==> config.mk <==
export PLATFORM = ihp-sg13g2
export DESIGN_NAME = quad_encoder_gen
export DESIGN_NICKNAME = d
export VERILOG_FILES = /design/src/rtl/quad_encoder_gen.sv
export SDC_FILE = /design/constraint.sdc
export NUM_CORES = 1
export LEC_CHECK = 0
export ABC_AREA = 1
export BUFFER_PORTS_ARGS = -buffer_cell sg13g2_buf_2
export CORE_UTILIZATION = 35
export CTS_BUF_LIST = sg13g2_buf_4 sg13g2_buf_8
export CTS_CLUSTER_DIAMETER = 100
export CTS_CLUSTER_SIZE = 6
export DETAILED_ROUTE_END_ITERATION = 10
export GPL_TIMING_DRIVEN = 1
export SYNTH_ARGS = -nofsm -noshare
export SYNTH_HDL_FRONTEND = slang
export SYNTH_SLANG_ARGS = --single-unit
==> constraint.sdc <==
create_clock -name clk -period 1.9 [get_ports clk]
set_input_delay 0.095 -clock clk [delete_from_list [all_inputs] [get_ports clk]]
set_output_delay 0.095 -clock clk [all_outputs]
set_load 0.01 [all_outputs]
==> src/rtl/quad_encoder_gen.sv <==
// Quadrature x/y generator: turns (direction, step count) commands into timed
// Gray-code sequences that always start and end at the 11 detent.
module quad_encoder_gen #(
  parameter int CNT_WIDTH = 8,
  parameter int DIV_WIDTH = 16
) (
  input  logic                 clk,
  input  logic                 rst_n,
  input  logic                 cmd_valid_i,
  output logic                 cmd_ready_o,
  input  logic                 cmd_dir_i,
  input  logic [CNT_WIDTH-1:0] cmd_steps_i,
  input  logic [DIV_WIDTH-1:0] phase_len_i,
  output logic                 x_o,
  output logic                 y_o,
  output logic                 busy_o,
  output logic                 done_o,
  output logic [CNT_WIDTH-1:0] position_o
);

  typedef enum logic [2:0] {
    ST_IDLE = 3'd0,
    ST_ARM  = 3'd1,
    ST_P1   = 3'd2,
    ST_P2   = 3'd3,
    ST_P3   = 3'd4,
    ST_P4   = 3'd5
  } state_e;

  // x/y code for a phase; anything that is not P1..P3 rests at detent 11.
  function automatic logic [1:0] phase_xy(input state_e st, input logic up);
    logic [1:0] xy;
    case (st)
      ST_P1:   xy = up ? 2'b10 : 2'b01;
      ST_P2:   xy = 2'b00;
      ST_P3:   xy = up ? 2'b01 : 2'b10;
      default: xy = 2'b11;
    endcase
    return xy;
  endfunction

  logic [1:0]           rst_sync_q;
  logic                 rst_int_n;
  state_e               state_q;
  state_e               next_phase_s;
  logic                 dir_q;
  logic [CNT_WIDTH-1:0] steps_q;
  logic [DIV_WIDTH-1:0] len_m1_q;
  logic [DIV_WIDTH-1:0] timer_q;
  logic                 x_q;
  logic                 y_q;
  logic                 busy_q;
  logic                 done_q;
  logic                 ready_q;
  logic [CNT_WIDTH-1:0] pos_q;
  logic [DIV_WIDTH-1:0] len_m1_d;
  logic [CNT_WIDTH-1:0] pos_d;
  logic                 phase_end_s;
  logic                 last_step_s;

  // Reset asserts asynchronously but is released only after two clean clock edges.
  always_ff @(posedge clk or negedge rst_n) begin
    if (!rst_n) begin
      rst_sync_q <= 2'b00;
    end else begin
      rst_sync_q <= {rst_sync_q[0], 1'b1};
    end
  end

  assign rst_int_n = rst_sync_q[1];

  // Combinational helpers: clamped phase reload, next phase, position step.
  always_comb begin
    len_m1_d     = (phase_len_i < DIV_WIDTH'(2)) ? DIV_WIDTH'(1) : (phase_len_i - DIV_WIDTH'(1));
    pos_d        = dir_q ? (pos_q + CNT_WIDTH'(1)) : (pos_q - CNT_WIDTH'(1));
    phase_end_s  = (timer_q == '0);
    last_step_s  = (steps_q == CNT_WIDTH'(1));
    next_phase_s = ST_IDLE;
    case (state_q)
      ST_P1:   next_phase_s = ST_P2;
      ST_P2:   next_phase_s = ST_P3;
      ST_P3:   next_phase_s = ST_P4;
      default: next_phase_s = ST_IDLE;
    endcase
  end

  // Step sequencer: handshake, phase timing, position and all registered outputs.
  always_ff @(posedge clk or negedge rst_int_n) begin
    if (!rst_int_n) begin
      state_q  <= ST_IDLE;
      dir_q    <= 1'b0;
      steps_q  <= '0;
      len_m1_q <= '0;
      timer_q  <= '0;
      x_q      <= 1'b1;
      y_q      <= 1'b1;
      busy_q   <= 1'b0;
      done_q   <= 1'b0;
      ready_q  <= 1'b0;
      pos_q    <= '0;
    end else begin
      done_q <= 1'b0;
      case (state_q)
        ST_IDLE: begin
          x_q     <= 1'b1;
          y_q     <= 1'b1;
          busy_q  <= 1'b0;
          ready_q <= 1'b1;
          if (cmd_valid_i && ready_q) begin
            dir_q    <= cmd_dir_i;
            steps_q  <= cmd_steps_i;
            len_m1_q <= len_m1_d;
            ready_q  <= 1'b0;
            state_q  <= ST_ARM;
          end
        end
        // One settling cycle between acceptance and the first phase.
        ST_ARM: begin
          if (steps_q == '0) begin
            state_q <= ST_IDLE;
            done_q  <= 1'b1;
            ready_q <= 1'b1;
          end else begin
            state_q    <= ST_P1;
            {x_q, y_q} <= phase_xy(ST_P1, dir_q);
            busy_q     <= 1'b1;
            timer_q    <= len_m1_q;
          end
        end
        ST_P1, ST_P2, ST_P3: begin
          if (phase_end_s) begin
            state_q    <= next_phase_s;
            {x_q, y_q} <= phase_xy(next_phase_s, dir_q);
            timer_q    <= len_m1_q;
          end else begin
            timer_q <= timer_q - DIV_WIDTH'(1);
          end
        end
        ST_P4: begin
          if (phase_end_s) begin
            pos_q   <= pos_d;
            steps_q <= steps_q - CNT_WIDTH'(1);
            timer_q <= len_m1_q;
            if (last_step_s) begin
              state_q <= ST_IDLE;
              x_q     <= 1'b1;
              y_q     <= 1'b1;
              busy_q  <= 1'b0;
              done_q  <= 1'b1;
              ready_q <= 1'b1;
            end else begin
              state_q    <= ST_P1;
              {x_q, y_q} <= phase_xy(ST_P1, dir_q);
            end
          end else begin
            timer_q <= timer_q - DIV_WIDTH'(1);
          end
        end
        default: begin
          state_q <= ST_IDLE;
          x_q     <= 1'b1;
          y_q     <= 1'b1;
          busy_q  <= 1'b0;
          ready_q <= 1'b0;
        end
      endcase
    end
  end

  assign cmd_ready_o = ready_q;
  assign x_o         = x_q;
  assign y_o         = y_q;
  assign busy_o      = busy_q;
  assign done_o      = done_q;
  assign position_o  = pos_q;

endmodule

### Word-level counts from Yosys, hierarchy flattened

Index checks and enable logic that the tools add are counted.

* output and inout port bits: 13
* memory bits (writable): 0
* memories kept: 0
* memory bits (read-only): 0
* register bits after elaboration: 59
* bits in latches: 0

* multipliers: 0
* div/mod/pow operators: 0
* $lt $le $gt $ge: 1
* reduce and logical (&&, ||, !) cells: 16
* equal/unequal tests: 15
* shifts and indexed selects: 0
* mux-type cells: 41
* bitwise gates (word level): 1
* add/sub/neg operators: 5

Operators by type and width (number)
* 16-bit 2-to-1 mux: 3
* 16-bit one-hot mux with 2 select lines: 1
* 16-bit by 1-bit subtractor with 16-bit output, second input constant: 2
* 8-bit 2-to-1 mux: 3
* 1-bit 2-to-1 mux: 18
* 16-bit zero test: 1
* 16-bit by 2-bit less-than comparator with 1-bit output, second input constant: 1
* 8-bit one-hot mux with 2 select lines: 1
* 8-bit by 1-bit subtractor with 8-bit output, second input constant: 2
* 3-bit by 2-bit equality test with 1-bit output, second input constant: 4
* 2-bit inequality test, second input constant: 6
* 3-bit one-hot mux with 4 select lines: 1
* 3-bit equality test, second input constant: 3
* 3-bit 2-to-1 mux: 3
* 1-bit one-hot mux with 3 select lines: 3
* 3-bit one-hot mux with 3 select lines: 1
* 3-bit AND reduction: 3
* 8-bit by 1-bit adder with 8-bit output, second input constant: 1
* 8-bit by 1-bit equality test with 1-bit output, second input constant: 1
* 8-bit zero test: 1
* 2-bit 2-to-1 mux: 4
* 4-bit AND reduction: 2
* 2-bit one-hot mux with 3 select lines: 1
* 2-bit AND reduction: 3
* 9 further kinds: 10

### Logic depth before layout (Yosys ltp)

* depth after elaboration: 6
* depth in mapped cells: 14
* mapped depth without buffers: 13

### Least setup slack after synthesis

Ideal clock, no wire load.

* path kind: register -> register
* from: reg timer_q[0]
* to: reg pos_q[7], in the netlist position_o[7]
* path buffers: 2
* period minus slack after synthesis: 1832 ps
* slack: 68 ps
* arrival time: 1709 ps
* stages on the path, launching flop included: 14
* cell sequence: dfrbpq_1 > nor2_2 > nand3_1 > nor3_2 > nand3_1 > nor3_2 > nand3_1 > nor3_2 > nand3_1 > buf_4 > nor2_2 > buf_4 > nand2_1 > xnor2_1

* longest elaborated chain between the ends: 2

RTL lines
* start: declaration: line 49 `logic [DIV_WIDTH-1:0] timer_q;`
* start signal: assignment: line 127 `timer_q <= len_m1_q;`
* start signal: assignment: line 134 `timer_q <= len_m1_q;`
* start signal: assignment: line 136 `timer_q <= timer_q - DIV_WIDTH'(1);`
* 16-bit zero test: line 76 `phase_end_s = (timer_q == '0);`
* 2-bit AND reduction (no line)
* end signal: assignment: line 141 `pos_q <= pos_d;`
* end: declaration: line 55 `logic [CNT_WIDTH-1:0] pos_q;`

Every way passes these cells.
A chain may end at the register's enable or synchronous reset.

### Worst setup path in the final report

Ends and elaborated chain as after synthesis.

==> qor.yml <==
timing:
  holdWs_ps: 26.7
  tightestPinTransition_ps: 288
  final_critical_path_setup_slack_ps: 122
  rsz0062_at_grt: "true"
  skew_ps: 4.72
  layout_min_cycle_time_ps: 1780
  slew_viol_final: 0
  number_of_max_fanout_violations_in_the_final_report: 1
  final-hold-violation-count: 0
  maxSlewHeadroom_pct: 88.5
  setup-violations-final: 0
  setup_total_negative_slack_ps: 0
  clock.fmax_ghz: 0.562
  fin_crit_sh_pct: 93.6
routing:
  wl_metal2_um: 6160
  dr.pass1.iters: 4
  antenna_violating_nets_left: 0
  wl_per_cell_um: 19.1
  vias: 3159
  via_per_inst: 5.42
  drt_first_iter_violations: 183
  detail_route.drc_violations: 0
  maxUsedRoutingLayer: "Metal4"
  dr_wl_metal4_um: 109
  routed-wl-metal3_um: 4890
  detail_route.wirelength_um: 11200
setup_path:
  critical-path-top-cell-by-count: "sg13g2_nand3_1"
  worst-path-max-fanout: 8
  worstSetupEndpointType: "flip-flop"
  critPathMaxStageDelay_ps: 200
  slowest_stage: "sg13g2_dfrbpq_2"
  worstPathRequired_ps: 2110
  critical_path_class: "flip-flop to flip-flop"
  startpoint_type: "flip-flop"
  worstPathArrival_ps: 1990
  crit_chain: "nor2_2 > nand3_1 > nor3_2 > nand3_1 > nor3_2 > nand3_1 > nor3_2 > nand3_1 > buf_8 > nor2_2 > buf_1 > nand2_2 > xnor2_1"
synthesis:
  yosys.cell_types.count: 27
  synth_sequential_area_ratio_pct: 45.1
  syn_area_um2: 6410
  synth_nets: 512
  synth_seq_cells: 59
  synthesis.instances: 484
  syn-mean-instance-area_um2: 13.2
  ys.warnings.count: 1
grt:
  first_pass_grt_wire_length_um: 18500
  grt_use_total_pct: 5.51
  antenna_found_initial: 0
  pin_count_of_the_biggest_net_entering_global_routing: 17
  first_global_vias: 3291
  grt_overflow: 0
min_path:
  worst_hold_path_type: "input port to flip-flop"
floorplan:
  floorplan.initialDensity_pct: 35.9
  tapcell.inserted: 0
  placementRows: 35
  die-area_um2: 29000
  die_h_um: 170
  floorplan.die.width_um: 170
  core-area_um2: 17800
  num_io_pins: 41
layout:
  fraction_of_final_layout_cells_sized_beyond_drive_strength_1_pct: 13.7
  n_antenna_cell: 0
  multi_input_area_um2: 3010
  num-fill-cells: 1127
  layout_commonest_cell: "sg13g2_nand2_1"
  final_cell_count_no_fill: 583
  sequential_cell_area_um2: 2890
  most-common-layout-cells: "sg13g2_nand2_1, sg13g2_inv_1, sg13g2_dfrbpq_1, sg13g2_nand3_1"
  layout-area-overhead-vs-synth_pct: 17.8
  final_nets: 608
clocking:
  cts_buffers: 17
  clock_tree.root_cell: "sg13g2_buf_4"
  cts_tree: "done"
  insertion_delay_of_the_later_clocked_pin_in_the_worst_skew_pair_ps: 330
  clock_pin_slew_on_the_worst_setup_and_hold_paths_ps: 30
  cts_max_path_buffers: 2
  clock_tree.htree_level_count: 4
  cts_num_sinks: 59
pwr:
  pwr_density_cell_nw_per_um2: 718
  net_switching_power_of_the_design_mw: 1.61
  power_mw: 5.42
  p_leak_nw: 678
  vdd.ir_drop.worst_v: 0.0130
  cell_internal_pwr_mw: 3.80
  clkPwrFrac_pct: 18.4
  combinationalPowerShare_pct: 33.2
  sequentialPowerShare_pct: 48.4
  power.share.switching_pct: 29.8
run:
  max_cap_viol: 0
place:
  place_ws_ps: 56.8
  place_congestion: 0.499
  placement.io_buffers: 40
  dpl.cell_count: 546
  place.detailed.hpwl_um: 8630
outcome:
  run_status: "finished with violations"
  violations_in_the_final_reports: "max-fanout violations"
==> synthesized netlist by cell type (all sizes together) <==
cell / n / area [um^2]
nor3: 12 / 131
dfrbpq: 59 / 2890
nor4: 4 / 43.5
nand2: 119 / 871
nand3b: 2 / 25.4
inv: 68 / 370
a22oi: 4 / 43.4
xor2: 9 / 131
xnor2: 13 / 189
tiehi: 1 / 7.26
nand3: 54 / 490
buf: 14 / 138
nand4: 3 / 32.7
o21ai: 40 / 363
nor2: 49 / 363
a21o: 3 / 38.1
a221oi: 1 / 14.5
a21oi: 16 / 151
nor2b: 10 / 90.7
nand2b: 3 / 27.2
==> layer usage <==
metal	track usage, %	up-vias
Metal1	-	1788
Metal2	13.6	1345
Metal3	8.97	26
Metal4	0	0
Metal5	0	-
==> metrics by stage <==
step,area [um^2],util [%]
CTS,7440,41.7
detailed placement,6900,38.7
global route,7550,42.3
floorplan,6410,-
global placement,6900,38.7
finish,7550,42.3
==> kinds of logic after synthesis <==
family / synth area share [%]
and+or+nand+nor: 32.4
AOI/OAI and AO/OA: 9.51
DFF: 45.1
other: 0.113
buffers and inverters: 7.93
xor gates and xnor gates: 4.98
==> final timing paths <==
path	depth (start not counted)	endpoint	slack (ps)	start
max	13	position_o[7]	120	timer_q[0]
min	4	len_m1_q[6]	30	phase_len_i[6]
max reg2reg	13	position_o[7]	120	timer_q[0]
min reg2reg	0	rst_sync_q[1]	190	rst_sync_q[0]
max in group asynchronous	3	len_m1_q[13]	1040	rst_sync_q[1]
min in group asynchronous	2	rst_sync_q[1]	300	rst_n
==> flip-flops by register name, indices dropped and copies added, names as in the netlist <==
| name | flops |
|---|---|
| len_m1_q | 16 |
| y_o | 1 |
| dir_q | 1 |
| position_o | 8 |
| timer_q | 16 |
| done_o | 1 |
| x_o | 1 |
| cmd_ready_o | 1 |
| state_q | 3 |
| steps_q | 8 |
| rst_sync_q | 2 |
| busy_o | 1 |
==> area by class of cell <==
cell class / instances / area share [%]
flip-flops and latches: 59 / 38.3
clock buffers: 17 / 5.19
inverters: 68 / 4.93
multi-input cells: 342 / 39.9
repair buffers: 91 / 11.2
tie cells: 1 / 0.0961
clock inverters: 5 / 0.360
==> power groups by stage <==
stage / registers (mW) / logic (mW) / clock network, mW
after detailed placement: 2.64 / 1.74 / 0
after CTS: 2.62 / 1.77 / 1.02
after floorplan: 2.59 / 1.35 / 0
after global routing: 2.67 / 2.07 / 1.08
final: 2.62 / 1.80 / 0.996
after global placement: 2.63 / 1.69 / 0
==> worst max-delay path: cells and delay by family (launching register included) <==
kind / cells / cell delay [ps]
xor+xnor: 1 / 90
buf+inv: 2 / 240
flops: 1 / 200
simple gates: 10 / 1130
==> timing repair <==
item,CTS,global route
gates resized for setup,0,15
setup buffers,0,8
setup endpoints to repair,0,34
hold buffers,7,0
hold endpoints to repair,7,0
Power figures use the tool's default switching activity.
